File: config.mk
export PLATFORM = ihp-sg13g2
export DESIGN_NAME = pc_trace_unit_flat
export DESIGN_NICKNAME = d
export VERILOG_FILES = /design/src/rtl/pc_trace_pkg.sv /design/src/rtl/pc_trace_unit_if.sv /design/src/rtl/trace_fifo.sv /design/src/rtl/pc_trace_unit.sv /design/src/flat_wrapper.sv
export SDC_FILE = /design/constraint.sdc
export NUM_CORES = 1
export LEC_CHECK = 0
export ABC_AREA = 1
export BUFFER_PORTS_ARGS = -buffer_cell sg13g2_buf_2
export CORE_MARGIN = 30
export CORE_UTILIZATION = 45
export DETAILED_ROUTE_END_ITERATION = 16
export GPL_TIMING_DRIVEN = 0
export SYNTH_ARGS = -nofsm -noshare
export SYNTH_HDL_FRONTEND = slang
export SYNTH_SLANG_ARGS = --single-unit
File: constraint.sdc
create_clock -name clk -period 4.85 [get_ports clk]
set_input_delay 0.97 -clock clk [delete_from_list [all_inputs] [get_ports clk]]
set_output_delay 0.97 -clock clk [all_outputs]
set_load 0.02 [all_outputs]
File: src/rtl/pc_trace_pkg.sv
// Shared types and default limits for the PC trace unit.
package pc_trace_pkg;

    localparam int          STALL_LIMIT_DEF = 50;
    localparam logic [31:0] PC_LIMIT_DEF    = 32'h0000_1000;

    typedef enum logic [1:0] {
        IDLE,
        ARMED,
        RUN,
        HALT
    } trace_state_t;

    typedef struct packed {
        logic [31:0] pc;
        logic [31:0] instr;
        logic [31:0] stamp;
    } trace_rec_t;

endpackage

File: src/rtl/pc_trace_unit_if.sv
// Record read port of the PC trace unit: valid/ready handshake plus record fields.
interface pc_trace_unit_if;

    logic        rd_valid;
    logic        rd_ready;
    logic [31:0] rd_pc;
    logic [31:0] rd_instr;
    logic [31:0] rd_stamp;

    modport master (output rd_valid, rd_pc, rd_instr, rd_stamp, input rd_ready);
    modport slave  (input rd_valid, rd_pc, rd_instr, rd_stamp, output rd_ready);

endinterface

File: src/rtl/trace_fifo.sv
// Trace record FIFO: registered occupancy, head shown one cycle after the push,
// a push while full is accepted only alongside a pop.
module trace_fifo #(
    parameter int DEPTH = 16,
    parameter int W     = 64
) (
    input  logic                     clk,
    input  logic                     rst,
    input  logic                     push,
    input  logic                     pop,
    input  logic [W-1:0]             wr_data,
    output logic [W-1:0]             rd_data,
    output logic                     full,
    output logic                     empty,
    output logic [$clog2(DEPTH):0]   fill
);

    localparam int           AW    = $clog2(DEPTH);
    localparam logic [AW:0]  ONE   = 1;
    localparam logic [AW:0]  FULLV = DEPTH;

    logic [W-1:0]  mem [DEPTH];
    logic [AW-1:0] wr_ptr;
    logic [AW-1:0] rd_ptr;
    logic [AW:0]   count;
    logic          do_push;
    logic          do_pop;

    assign empty   = (count == '0);
    assign full    = (count == FULLV);
    assign do_pop  = pop & ~empty;
    assign do_push = push & (~full | do_pop);
    assign fill    = count;

    always_ff @(posedge clk or posedge rst) begin
        if (rst) begin
            wr_ptr <= '0;
            rd_ptr <= '0;
            count  <= '0;
        end else begin
            if (do_push) wr_ptr <= wr_ptr + 1'b1;
            if (do_pop)  rd_ptr <= rd_ptr + 1'b1;
            if (do_push && !do_pop)      count <= count + ONE;
            else if (do_pop && !do_push) count <= count - ONE;
        end
    end

    always_ff @(posedge clk) begin
        if (do_push) mem[wr_ptr] <= wr_data;
    end

    // Storage is never reset, so an empty FIFO presents zeros instead of stale data.
    assign rd_data = empty ? '0 : mem[rd_ptr];

endmodule

File: src/rtl/pc_trace_unit.sv
// CPU fetch-PC trace recorder with stall and illegal-PC detection.
// Optional macro PC_TRACE_TIMESTAMP_EN stores the cycle stamp with each record.
module pc_trace_unit
    import pc_trace_pkg::*;
#(
    parameter int          DEPTH       = 16,
    parameter int          STALL_LIMIT = STALL_LIMIT_DEF,
    parameter logic [31:0] PC_LIMIT    = PC_LIMIT_DEF
) (
    input  logic                    clk,
    input  logic                    rst,
    input  logic                    trace_en,
    input  logic [31:0]             pc_if,
    input  logic [31:0]             instruction_if,
    pc_trace_unit_if.master         rd,
    output logic [$clog2(DEPTH):0]  fill,
    output logic                    overflow,
    output logic                    stall_det,
    output logic                    err,
    output logic [31:0]             cycle_cnt,
    output logic [15:0]             drop_cnt
);

    localparam int          SW        = $clog2(STALL_LIMIT + 1);
    localparam logic [SW-1:0] STALL_MAX = SW'(STALL_LIMIT);

`ifdef PC_TRACE_TIMESTAMP_EN
    localparam int REC_W = 96;
`else
    localparam int REC_W = 64;
`endif

    trace_state_t  state, state_nxt;
    logic [31:0]   last_pc;
    logic [SW-1:0] stall_cnt;
    logic          pc_bad;
    logic          push_req;
    logic          err_set;
    logic          stall_hit;
    logic          pop_fire;
    logic          drop;
    logic          fifo_full;
    logic          fifo_empty;
    logic [REC_W-1:0] wr_data;
    logic [REC_W-1:0] fifo_rd;
    trace_rec_t    rd_rec;

    assign pc_bad = (pc_if[1:0] != 2'b00) || (pc_if >= PC_LIMIT);

    always_ff @(posedge clk or posedge rst) begin
        if (rst) state <= IDLE;
        else     state <= state_nxt;
    end

    always_comb begin
        state_nxt = state;
        push_req  = 1'b0;
        err_set   = 1'b0;
        stall_hit = 1'b0;
        if (!trace_en) begin
            state_nxt = IDLE;
        end else begin
            case (state)
                IDLE:  state_nxt = ARMED;
                ARMED: begin
                    if (pc_bad) begin
                        err_set   = 1'b1;
                        state_nxt = HALT;
                    end else begin
                        push_req  = 1'b1;
                        state_nxt = RUN;
                    end
                end
                RUN: begin
                    if (pc_bad) begin
                        err_set   = 1'b1;
                        state_nxt = HALT;
                    end else if (pc_if != last_pc) begin
                        push_req  = 1'b1;
                    end else if (stall_cnt == STALL_MAX) begin
                        stall_hit = 1'b1;
                        state_nxt = HALT;
                    end
                end
                HALT:    state_nxt = HALT;
                default: state_nxt = IDLE;
            endcase
        end
    end

    assign pop_fire = rd.rd_valid & rd.rd_ready;
    assign drop     = push_req & fifo_full & ~pop_fire;

    always_ff @(posedge clk or posedge rst) begin
        if (rst) begin
            cycle_cnt <= '0;
            drop_cnt  <= '0;
            stall_cnt <= '0;
            overflow  <= 1'b0;
            err       <= 1'b0;
            stall_det <= 1'b0;
        end else begin
            if (state != IDLE) cycle_cnt <= cycle_cnt + 32'd1;
            if (err_set) err <= 1'b1;
            if (drop) begin
                overflow <= 1'b1;
                if (drop_cnt != 16'hFFFF) drop_cnt <= drop_cnt + 16'd1;
            end
            if (state == RUN && trace_en && !pc_bad && pc_if == last_pc) begin
                if (stall_cnt != STALL_MAX) stall_cnt <= stall_cnt + SW'(1);
            end else begin
                stall_cnt <= '0;
            end
            // stall_det survives HALT and clears only when tracing is switched off
            if (!trace_en)      stall_det <= 1'b0;
            else if (stall_hit) stall_det <= 1'b1;
        end
    end

    always_ff @(posedge clk) begin
        if (push_req) last_pc <= pc_if;
    end

`ifdef PC_TRACE_TIMESTAMP_EN
    assign wr_data = {pc_if, instruction_if, cycle_cnt};
    assign rd_rec  = fifo_rd;
`else
    assign wr_data = {pc_if, instruction_if};
    assign rd_rec  = '{pc: fifo_rd[63:32], instr: fifo_rd[31:0], stamp: 32'd0};
`endif

    trace_fifo #(
        .DEPTH (DEPTH),
        .W     (REC_W)
    ) u_fifo (
        .clk     (clk),
        .rst     (rst),
        .push    (push_req),
        .pop     (rd.rd_ready),
        .wr_data (wr_data),
        .rd_data (fifo_rd),
        .full    (fifo_full),
        .empty   (fifo_empty),
        .fill    (fill)
    );

    assign rd.rd_valid = ~fifo_empty;
    assign rd.rd_pc    = rd_rec.pc;
    assign rd.rd_instr = rd_rec.instr;
    assign rd.rd_stamp = rd_rec.stamp;

endmodule

File: src/flat_wrapper.sv
// flat-port wrapper written by rule: the top's interface ports become plain ports
module pc_trace_unit_flat import pc_trace_pkg::*;
#(
    parameter int          DEPTH       = 16,
    parameter int          STALL_LIMIT = STALL_LIMIT_DEF,
    parameter logic [31:0] PC_LIMIT    = PC_LIMIT_DEF
)
  (clk, rst, trace_en, pc_if, instruction_if, fill, overflow, stall_det, err, cycle_cnt, drop_cnt, rd_rd_valid, rd_rd_pc, rd_rd_instr, rd_rd_stamp, rd_rd_ready);
  pc_trace_unit_if rd_i ();
  input  logic clk;
  input  logic rst;
  input  logic trace_en;
  input  logic [31:0] pc_if;
  input  logic [31:0] instruction_if;
  output logic [$clog2(DEPTH):0] fill;
  output logic overflow;
  output logic stall_det;
  output logic err;
  output logic [31:0] cycle_cnt;
  output logic [15:0] drop_cnt;
  output wire logic [$bits(rd_i.rd_valid)-1:0] rd_rd_valid;
  output wire logic [$bits(rd_i.rd_pc)-1:0] rd_rd_pc;
  output wire logic [$bits(rd_i.rd_instr)-1:0] rd_rd_instr;
  output wire logic [$bits(rd_i.rd_stamp)-1:0] rd_rd_stamp;
  input wire logic [$bits(rd_i.rd_ready)-1:0] rd_rd_ready;
  assign rd_rd_valid = rd_i.rd_valid;
  assign rd_rd_pc = rd_i.rd_pc;
  assign rd_rd_instr = rd_i.rd_instr;
  assign rd_rd_stamp = rd_i.rd_stamp;
  assign rd_i.rd_ready = rd_rd_ready;
  pc_trace_unit #(.DEPTH(DEPTH), .STALL_LIMIT(STALL_LIMIT), .PC_LIMIT(PC_LIMIT)) u_core (.clk(clk), .rst(rst), .trace_en(trace_en), .pc_if(pc_if), .instruction_if(instruction_if), .rd(rd_i), .fill(fill), .overflow(overflow), .stall_det(stall_det), .err(err), .cycle_cnt(cycle_cnt), .drop_cnt(drop_cnt));
endmodule
=== After elaboration in Yosys (flattened, before gate mapping) ===
Memories as Yosys holds them, arrays and structs flattened.
Cells that the tools add are included.
W data, S select, Z words.

* Register bits: 104
* Input port bits: 68
* Output and inout port bits: 153
* Memories: 1
* RAM bits: 1024

* Bitwise logic cells: 8
* Eq/ne operators: 13
* Reductions and logical operators: 17
* Mux-type cells: 28
* $add $sub $neg: 7
* Magnitude comparators: 1

{| class="wikitable"
|+ Memories
! memory !! words !! bits a word !! read ports !! clocked after Yosys merged registers in !! write ports !! line !! text
|-
| u_core.u_fifo.mem || 16 || 64 || 1 || 0 || 1 || trace_fifo.sv:22 || <nowiki>logic [W-1:0] mem [DEPTH];</nowiki>
|}

{| class="wikitable"
|+ Operators by type and width
! cell !! number
|-
| $mux W64 || 1
|-
| $add A32 B1 Y32 const B || 1
|-
| $eq A32 B32 Y1 || 1
|-
| $ge A32 B13 Y1 const B || 1
|-
| $ne A32 B32 Y1 || 1
|-
| $mux W1 || 17
|-
| $add A16 B1 Y16 const B || 1
|-
| $ne A16 B16 Y1 const B || 1
|-
| $mux W6 || 2
|-
| $mux W5 || 2
|-
| $add A4 B1 Y4 const B || 2
|-
| $mux W2 || 4
|-
| $pmux W2 S4 || 1
|-
| $add A6 B1 Y6 const B || 1
|-
| $eq A6 B6 Y1 const B || 1
|-
| $ne A6 B6 Y1 const B || 1
|-
| $reduce_bool A2 Y1 || 3
|-
| $add A5 B1 Y5 const B || 1
|-
| $eq A5 B5 Y1 const B || 1
|-
| $logic_and A1 B1 Y1 || 5
|-
| $logic_not A5 Y1 || 1
|-
| $sub A5 B1 Y5 const B || 1
|-
| $and A1 B1 Y1 || 4
|-
| $eq A2 B2 Y1 const B || 2
|-
| other kinds (13) || 18
|}

=== Logic depth before layout (Yosys ltp) ===
Gate-level depths: netlist of the first run.

* Depth in word-level cells: 10
* Mapped depth: 18
* Mapped depth without buffers: 14

=== Modules after synthesis ===
From an unflattened synthesis of the first run, not the netlist that was laid out.

* Cell total of the unflattened synthesis: 5882
* Area, all modules: 96232.6 um2

{| class="wikitable"
|+ Modules (own cells, without submodules)
! module !! times used !! area an instance (um2) !! seq. area each (um2) !! cells an instance
|-
| trace_fifo || 1 || 88107.7 || 50801.4 || 5401
|-
| pc_trace_unit || 1 || 8124.9 || 4458.0 || 481
|}

=== Least setup slack after synthesis of the first run ===
Ideal clock, no wire load.

* Path kind: input -> register
* Start point: input port pc_if[24]
* End point: memory u_core.u_fifo.mem[15][34]
* Stages: 17
* Data arrival time: 2.216 ns
* Data required time: 4.723 ns
* Slack: 2.507 ns
* Buffers on the path: 6
* Path through: nor2_2 > nand2_1 > nor2_2 > nand3_1 > buf_4 > nor3_2 > nand2_2 > nand2_2 > buf_8 > nand4_1 > buf_4 > nor2_2 > nand2_1 > buf_4 > buf_8 > buf_8 > o21ai_1

* Longest elaborated chain between the ends: 8
* Elaborated cells between the ends (all ways): 11
* Classes of those cells: order compare: 1; eq/ne: 1; mux: 7; bitwise: 1; reduce/logical: 1

{| class="wikitable"
|+ RTL lines
! item !! line !! text
|-
| start: declaration || flat_wrapper.sv:13 || <nowiki>input logic [31:0] pc_if;</nowiki>
|-
| $ge A32 B13 Y1 or $ne A32 B32 Y1 (tied branches) || pc_trace_unit.sv:48, pc_trace_unit.sv:78 ||
|-
| $logic_or A1 B1 Y1 or $mux W1 (tied branches) || pc_trace_unit.sv:48, pc_trace_unit.sv:78 ||
|-
| $mux W1 (on tied branches) || pc_trace_unit.sv:75, pc_trace_unit.sv:66 ||
|-
| $pmux W1 S2 (*) || pc_trace_unit.sv:63 || <nowiki>case (state)</nowiki>
|-
| $mux W1 (*) || pc_trace_unit.sv:60 || <nowiki>if (!trace_en) begin</nowiki>
|-
| $and A1 B1 Y1 (*) || trace_fifo.sv:32 || <nowiki>assign do_push = push & (~full | do_pop);</nowiki>
|-
| $mux W1 (*) || trace_fifo.sv:49 || <nowiki>if (do_push) mem[wr_ptr] <= wr_data;</nowiki>
|-
| $mux W1 (implied by the code) (*) || trace_fifo.sv:49 ||
|-
| end: declaration || trace_fifo.sv:22 ||
|}

Mark *: on every way between the ends. The rest lies on a longest branch, timed or not.

=== Worst setup path after layout of the first run ===
* Start point: register u_core.u_fifo.rd_ptr[1]
* End point: output port rd_rd_instr[30]

* Longest elaborated chain between the ends: 2

{| class="wikitable"
|+ RTL lines
! item !! line !! text
|-
| start: declaration || trace_fifo.sv:24 || <nowiki>logic [AW-1:0] rd_ptr;</nowiki>
|-
| start signal: assignment || trace_fifo.sv:42 || <nowiki>if (do_pop) rd_ptr <= rd_ptr + 1'b1;</nowiki>
|-
| $mem_v2 Z16 W64 || - ||
|-
| $mux W64 || trace_fifo.sv:53 || <nowiki>assign rd_data = empty ? '0 : mem[rd_ptr];</nowiki>
|-
| end: declaration || flat_wrapper.sv:23 || <nowiki>output wire logic [$bits(rd_i.rd_instr)-1:0] rd_rd_instr;</nowiki>
|}

Every way passes these cells.

==> results of run 1 <==
critical path, stage by stage, from the launching register on:
cell and delay (ps):
dfrbpq_1 170, buf_1 190, inv_1 150, nor2_1 80
buf_1 100, buf_1 210, buf_1 420, buf_1 370
buf_1 520, nand2_1 140, nand3_1 80, nand3_1 110
a21oi_1 160, buf_2 140
placed cells by master (no fill, tap or decap), drive strengths merged:
cell type	n
nor4	6
inv	193
tielo	32
nand2b	335
xor2	10
nand4	10
mux2	4
tiehi	1056
xnor2	65
nand3	560
dfrbpq	1128
nand3b	7
nor3	20
a21o	5
nor2	801
a221oi	6
buf	1307
and3	1
nand2	277
and2	3
a21oi	975
o21ai	143
a22oi	83
nor2b	295
sequential cells by signal, indices dropped and copies added (netlist names):
signal and cells:
u_core.u_fifo.mem 1024, u_core.cycle_cnt 32, u_core.last_pc 32, u_core.drop_cnt 16, u_core.stall_cnt 6, u_core.u_fifo.fill 5
u_core.u_fifo.rd_ptr 4, u_core.u_fifo.wr_ptr 4, u_core.state 2, u_core.err 1, u_core.overflow 1, u_core.stall_det 1
metrics by stage:
stage	power, µW	std cells	setup slack (ps)
2_1_floorplan	15800	6517	2420
3_3_place_gp	19500	6705	1450
3_5_place_dp	20300	7119	860
4_1_cts	29300	7322	672
5_1_grt	30200	7322	510
6_report	29500	7322	632
per-layer routing:
| metal | global-route usage [%] | wire length (µm) |
|---|---|---|
| Metal2 | 32.7 | 139000 |
| Metal3 | 24.9 | 144000 |
| Metal4 | 2.78 | 31300 |
| Metal5 | 0.605 | 4710 |
layout make-up:
| type | count | area [µm²] |
|---|---|---|
| multi-input combinational | 3606 | 31600 |
| inverter | 193 | 1060 |
| sequential | 1128 | 55300 |
| tie | 1088 | 7900 |
| clock buffer | 203 | 9210 |
| fill | 11200 | 91200 |
| buffer | 502 | 6090 |
| timing repair buffer | 602 | 4710 |
worst max-delay path by stage:
stage	endpoint	depth (start not counted)	start	slack, ps
final	rd_rd_instr[30]	13	u_core.u_fifo.rd_ptr[1]$_DFFE_PP0P_	630
after global routing	rd_rd_instr[30]	13	u_core.u_fifo.rd_ptr[1]$_DFFE_PP0P_	510
after CTS	rd_rd_instr[30]	13	u_core.u_fifo.rd_ptr[1]$_DFFE_PP0P_	670
after detailed placement	u_core.u_fifo.mem[11][31]$_DFFE_PP_	20	pc_if[16]	860
after global placement	rd_rd_instr[5]	11	u_core.u_fifo.rd_ptr[1]$_DFFE_PP0P_	1450
after floorplan	u_core.cycle_cnt[0]$_DFFE_PP0P_	1	rst	2420
cells by family after synthesis:
group | synth area share [%]
AND/OR/NAND/NOR | 20.5
other | 0.0154
XOR/XNOR | 1.16
AO/OA/AOI/OAI | 11.9
multiplexers | 0.0772
buffers and inverters | 7.60
flip-flops | 58.8
power by group through the flow:
| stage | registers, µW | clock network (µW) | logic (µW) |
|---|---|---|---|
| detailed placement | 12700 | 0 | 7540 |
| global placement | 12700 | 0 | 6780 |
| finish | 12600 | 9150 | 7770 |
| global route | 12600 | 9410 | 8190 |
| floorplan | 12700 | 0 | 3110 |
| CTS | 12600 | 9080 | 7580 |
==> results.md, run 1 <==
- Status: finished with violations
- Violated checks: fanout limit
- Pins over their fanout limit: 1
- YS warnings: 1
- Sequential power share: 42.7%
- Maxcap violations: 0
- Boundary Pins: 221
- F_max: 237 MHz
- Skew final: 18.6 ps
- Hold_ws: 271 ps
- # rows: 120
- Tmin final: 4220 ps
- Ant diodes: 0
- Setup CP Type: reg2out
- Slew HR: 72.8%
- Crit Reg-Reg Startpoint: u_core.last_pc[24]$_DFFE_PP_
- WL final: 319 mm
- Final max-slew violation count: 0
- Clk pwr share: 31.0%
- Power per cell area: 255 nW/µm²
- DRC: 0
- Routed WL per cell: 43.5 µm
- Top_reg_cell synth: dfrbpq_1
- Logic pwr share: 26.3%
- Worst Path Required: 3880 ps
- CTS tree: done
- Fin. Hold Viols: 0
- Area contributors post-synth: dfrbpq_1 59%, a21oi_1 9.4%, nor2_1 6.0%, nand3_1 5.4%, nand2b_1 3.2%
- Cell-internal power: 20400 µW
- Tap Cells: 0
- Seq/Total Area, Yosys: 58.8%
- Port bufs: 188
- Hold depth: 2
- Worst Tran Pin Value: 682 ps
- LEAKAGE: 6.41 µW
- First-pass GRT wire length: 428 mm
- Reg2reg end: u_core.u_fifo.mem[11][35]$_DFFE_PP_
- NetSw: 9150 µW
- Post-CTS Resized: 0
- Area delta synth->final: 23.2%
- Detailed Routing Iterations Pass 1: 6
- Synth top area share: 58.8%
- R2R Setup Slk: 1840 ps
- Path depth of the worst reg2reg path: 19
- Unrepaired setup endpoints after global routing: no
- Initial drt markers: 4204
- Min-delay src: u_core.u_fifo.mem[9][56]$_DFFE_PP_
- Largest net degree at the start of global routing: 17
- Clock Pin Slew Worst Setup and Hold Paths: 30 ps
- Vias: 46.4k
- Die Y: 517 µm
- Mapped Cells: 5431
- Die W: 517 µm
- Unique masters post-synth: 34
- Share of cells above drive strength 1: 8.75%
- Clk Latency, worst-skew pair: 430 ps
- Crit start category: flip-flop
- CTS HTree Levels: 5
- Die ar.: 267000 µm²
- Layout net count: 7379
- Initial antenna violation count: 1
- Arrival @ worst endpoint: 3250 ps
- Setup TNS: 0 ps
- Initial core utilization: 45.4%
- Mean Syn Cell Area: 17.3 µm²
- Worst Setup End Kind: primary output
- Commonest cells in the netlist: 1128 x dfrbpq_1, 974 x a21oi_1, 782 x nor2_1, 560 x nand3_1, 334 x nand2b_1
- DRT antenna net count: 0
- Synthesized cell area: 94000 µm²
- Peak VDD IR: 0.00839 V
- Post-synthesis register bit count: 1128
- Final Util: 55.9%
- Setup bufs post-CTS: 0
- Post-Layout Inst Area: 116000 µm²
- Hold Crit Class: reg2reg
- Root Driver: buf_16
- Worst Hold Path EP: u_core.u_fifo.mem[9][56]$_DFFE_PP_
- Via density: 6.34
- Via count of the first global-routing pass: 44.9k
- Switch share: 31.0%
- Clock Sinks: 1128
- DP HPWL: 249 mm
- Final number of setup-violating endpoints: 0
- Placed instance area: 107000 µm²
- Congestion Overflow GR: 0
- Final Cycle Share: 87.0%
- Synth area leader: dfrbpq_1
- Global placer's final weighted congestion: 0.499
- Crit-path max FO: 8
- Clock Tree Buf Depth: 4
- Gr usage total: 15.0%
- Top-count cell post-synth: dfrbpq_1
- CTS hold repair buffers: 0
- TritonCTS Buffers: 190
- Core ar.: 207000 µm²
Note: power is estimated with default switching activity, not from simulation.
==> run 2, diff against run 1 <==
- PLACE_DENSITY: default -> 0.68
==> run 2 against run 1 <==
Wire length down 1.1%. Total power down 0.31%. Combinational power down 0.9%. Critical path depth down 1. The run still ends with fanout limit unresolved. Cell count about the same. Non-clock buffer count up 2. Worst hold slack about the same. Die area unchanged. Utilization about the same. Sequential share of layout area about the same. Global-route usage down 0.24 points.
==> results.md, run 2 (synthesis results as in run 1) <==
- Arrival @ worst endpoint: 3180 ps
- Initial core utilization: 45.4%
- Congestion Overflow GR: 0
- TritonCTS Buffers: 190
- Reg with most FFs: u_core.u_fifo.mem
- CTS hold repair buffers: 0
- Crit path cell chain: buf_1, nand2_1, inv_1, buf_2, buf_1, buf_1, buf_1, buf_1, a221oi_1, nand3b_1, a21oi_1, buf_2
- Clock Sinks: 1128
- CTS tree: done
- Placed instance area: 107000 µm²
- Setup TNS: 0 ps
- LEAKAGE: 6.42 µW
- Core ar.: 207000 µm²
- F_max: 241 MHz
- Register area: 55300 µm²
- Cell-internal power: 20400 µW
- Switch share: 30.8%
- DRT antenna net count: 0
- Clk Latency, worst-skew pair: 430 ps
- Critical Path Most Common Cell: buf_1
- Status: finished with violations
- Pins over their fanout limit: 1
- Sequential power share: 42.8%
- Tap Cells: 0
- # rows: 120
- Boundary Pins: 221
- Largest net degree at the start of global routing: 17
- Clock Pin Slew Worst Setup and Hold Paths: 30 ps
- Hold Crit Class: reg2reg
- Final Cycle Share: 85.6%
- Maxcap violations: 0
- NetSw: 9060 µW
- Tmin final: 4150 ps
- Path depth of the worst reg2reg path: 20
- Unrepaired setup endpoints after global routing: no
- Logic pwr share: 26.1%
- Filler cells: 11.1k
- Skew final: 21.6 ps
- Worst Path Buf+Inv: 8
- First-pass GRT wire length: 422 mm
- Final max-slew violation count: 0
- Initial antenna violation count: 3
- Die ar.: 267000 µm²
- Final number of setup-violating endpoints: 0
- WL final: 315 mm
- DP HPWL: 246 mm
- CP max-delay cell: buf_1
- Worst Path Required: 3880 ps
- Crit start category: flip-flop
- Peak VDD IR: 0.0183 V
- Die Y: 517 µm
- Die W: 517 µm
- Initial drt markers: 5000
- Via density: 6.42
- Top Registers: u_core.u_fifo.mem (1024), u_core.cycle_cnt (32), u_core.last_pc (32)
- Crit-path max FO: 8
- Layout net count: 7381
- Power per cell area: 254 nW/µm²
- Worst Tran Pin Value: 694 ps
- Via count of the first global-routing pass: 44.8k
- Worst Setup End Kind: primary output
- Most frequent cells in the layout: 1128 x dfrbpq_1, 1056 x tiehi, 974 x a21oi_1, 782 x nor2_1, 708 x buf_1
- Share of cells above drive strength 1: 8.75%
- Global placer's final weighted congestion: 0.499
- Clk pwr share: 31.0%
- Violated checks: fanout limit
- Max reg flops: 1024
- Clock Tree Buf Depth: 4
- Vias: 47.0k
- CTS HTree Levels: 5
- Max stage delay on crit path: 410 ps
- Fin. Hold Viols: 0
- Setup bufs post-CTS: 0
- DRC: 0
- Detailed Routing Iterations Pass 1: 5
- Gr usage total: 14.8%
- Setup CP Type: reg2out
- Multi-input gate area: 31600 µm²
- WP depth: 12
- Port bufs: 188
- Most common cell after layout, fill and taps aside: dfrbpq_1
- Slew HR: 72.3%
- Post-Layout Inst Area: 116000 µm²
- Post-CTS Resized: 0
- Delay-heaviest family, CP: buffers and inverters
- Root Driver: buf_16
- Hold depth: 2
- Area delta synth->final: 23.2%
- Routed WL per cell: 43.0 µm
[run 2: metrics by stage]
step	utilization, %	setup slack [ps]	hold slack [ps]	total power, µW	std cells
floorplan	-	2420	253	15800	6517
global placement	50.0	1480	263	19400	6705
detailed placement	51.5	842	265	20200	7121
CTS	56.0	752	273	29200	7324
global route	56.0	587	279	30100	7324
finish	56.0	699	271	29400	7325
[run 2: per-layer routing]
| layer | vias up | wire length [µm] | global-route usage, % |
|---|---|---|---|
| Metal4 | 284 | 32900 | 2.33 |
| Metal3 | 2897 | 141000 | 24.4 |
| Metal1 | 21600 | - | - |
| Metal5 | - | 6230 | 0.789 |
| Metal2 | 22300 | 135000 | 32.5 |
[run 2: path summary, 6_finish.rpt]
path                                                startpoint                                  end  slack [ps]
max in group asynchronous                                  rst       u_core.drop_cnt[0]$_DFFE_PP0P_        2830
min reg2reg                 u_core.u_fifo.mem[9][57]$_DFFE_PP_   u_core.u_fifo.mem[9][57]$_DFFE_PP_         270
min in group asynchronous                                  rst  u_core.u_fifo.rd_ptr[1]$_DFFE_PP0P_        1000
min                         u_core.u_fifo.mem[9][57]$_DFFE_PP_   u_core.u_fifo.mem[9][57]$_DFFE_PP_         270
max reg2reg                       u_core.last_pc[10]$_DFFE_PP_   u_core.u_fifo.mem[15][6]$_DFFE_PP_        1880
max                        u_core.u_fifo.rd_ptr[1]$_DFFE_PP0P_                      rd_rd_instr[16]         700
[run 2: layout make-up]
type,count,area share (%)
flip-flops and latches,1128,47.7
multi-input cells,3606,27.3
clock buffers,203,7.95
tie cells,1088,6.82
plain buffers,502,5.26
repair buffers,604,4.08
inverters,193,0.916
diodes,1,0.00470
[run 2: power by group through the flow]
stage | clock [µW] | combinational, µW | sequential [µW]
final | 9130 | 7700 | 12600
after global routing | 9400 | 8040 | 12600
after CTS | 9060 | 7480 | 12600
after detailed placement | 0 | 7450 | 12700
after global placement | 0 | 6690 | 12700
after floorplan | 0 | 3110 | 12700
[run 2: worst min-delay path, delay by kind of cell (launching register included)]
kind,cells,cell delay (ps)
simple gates,1,30
flops,1,160
buf+inv,1,40
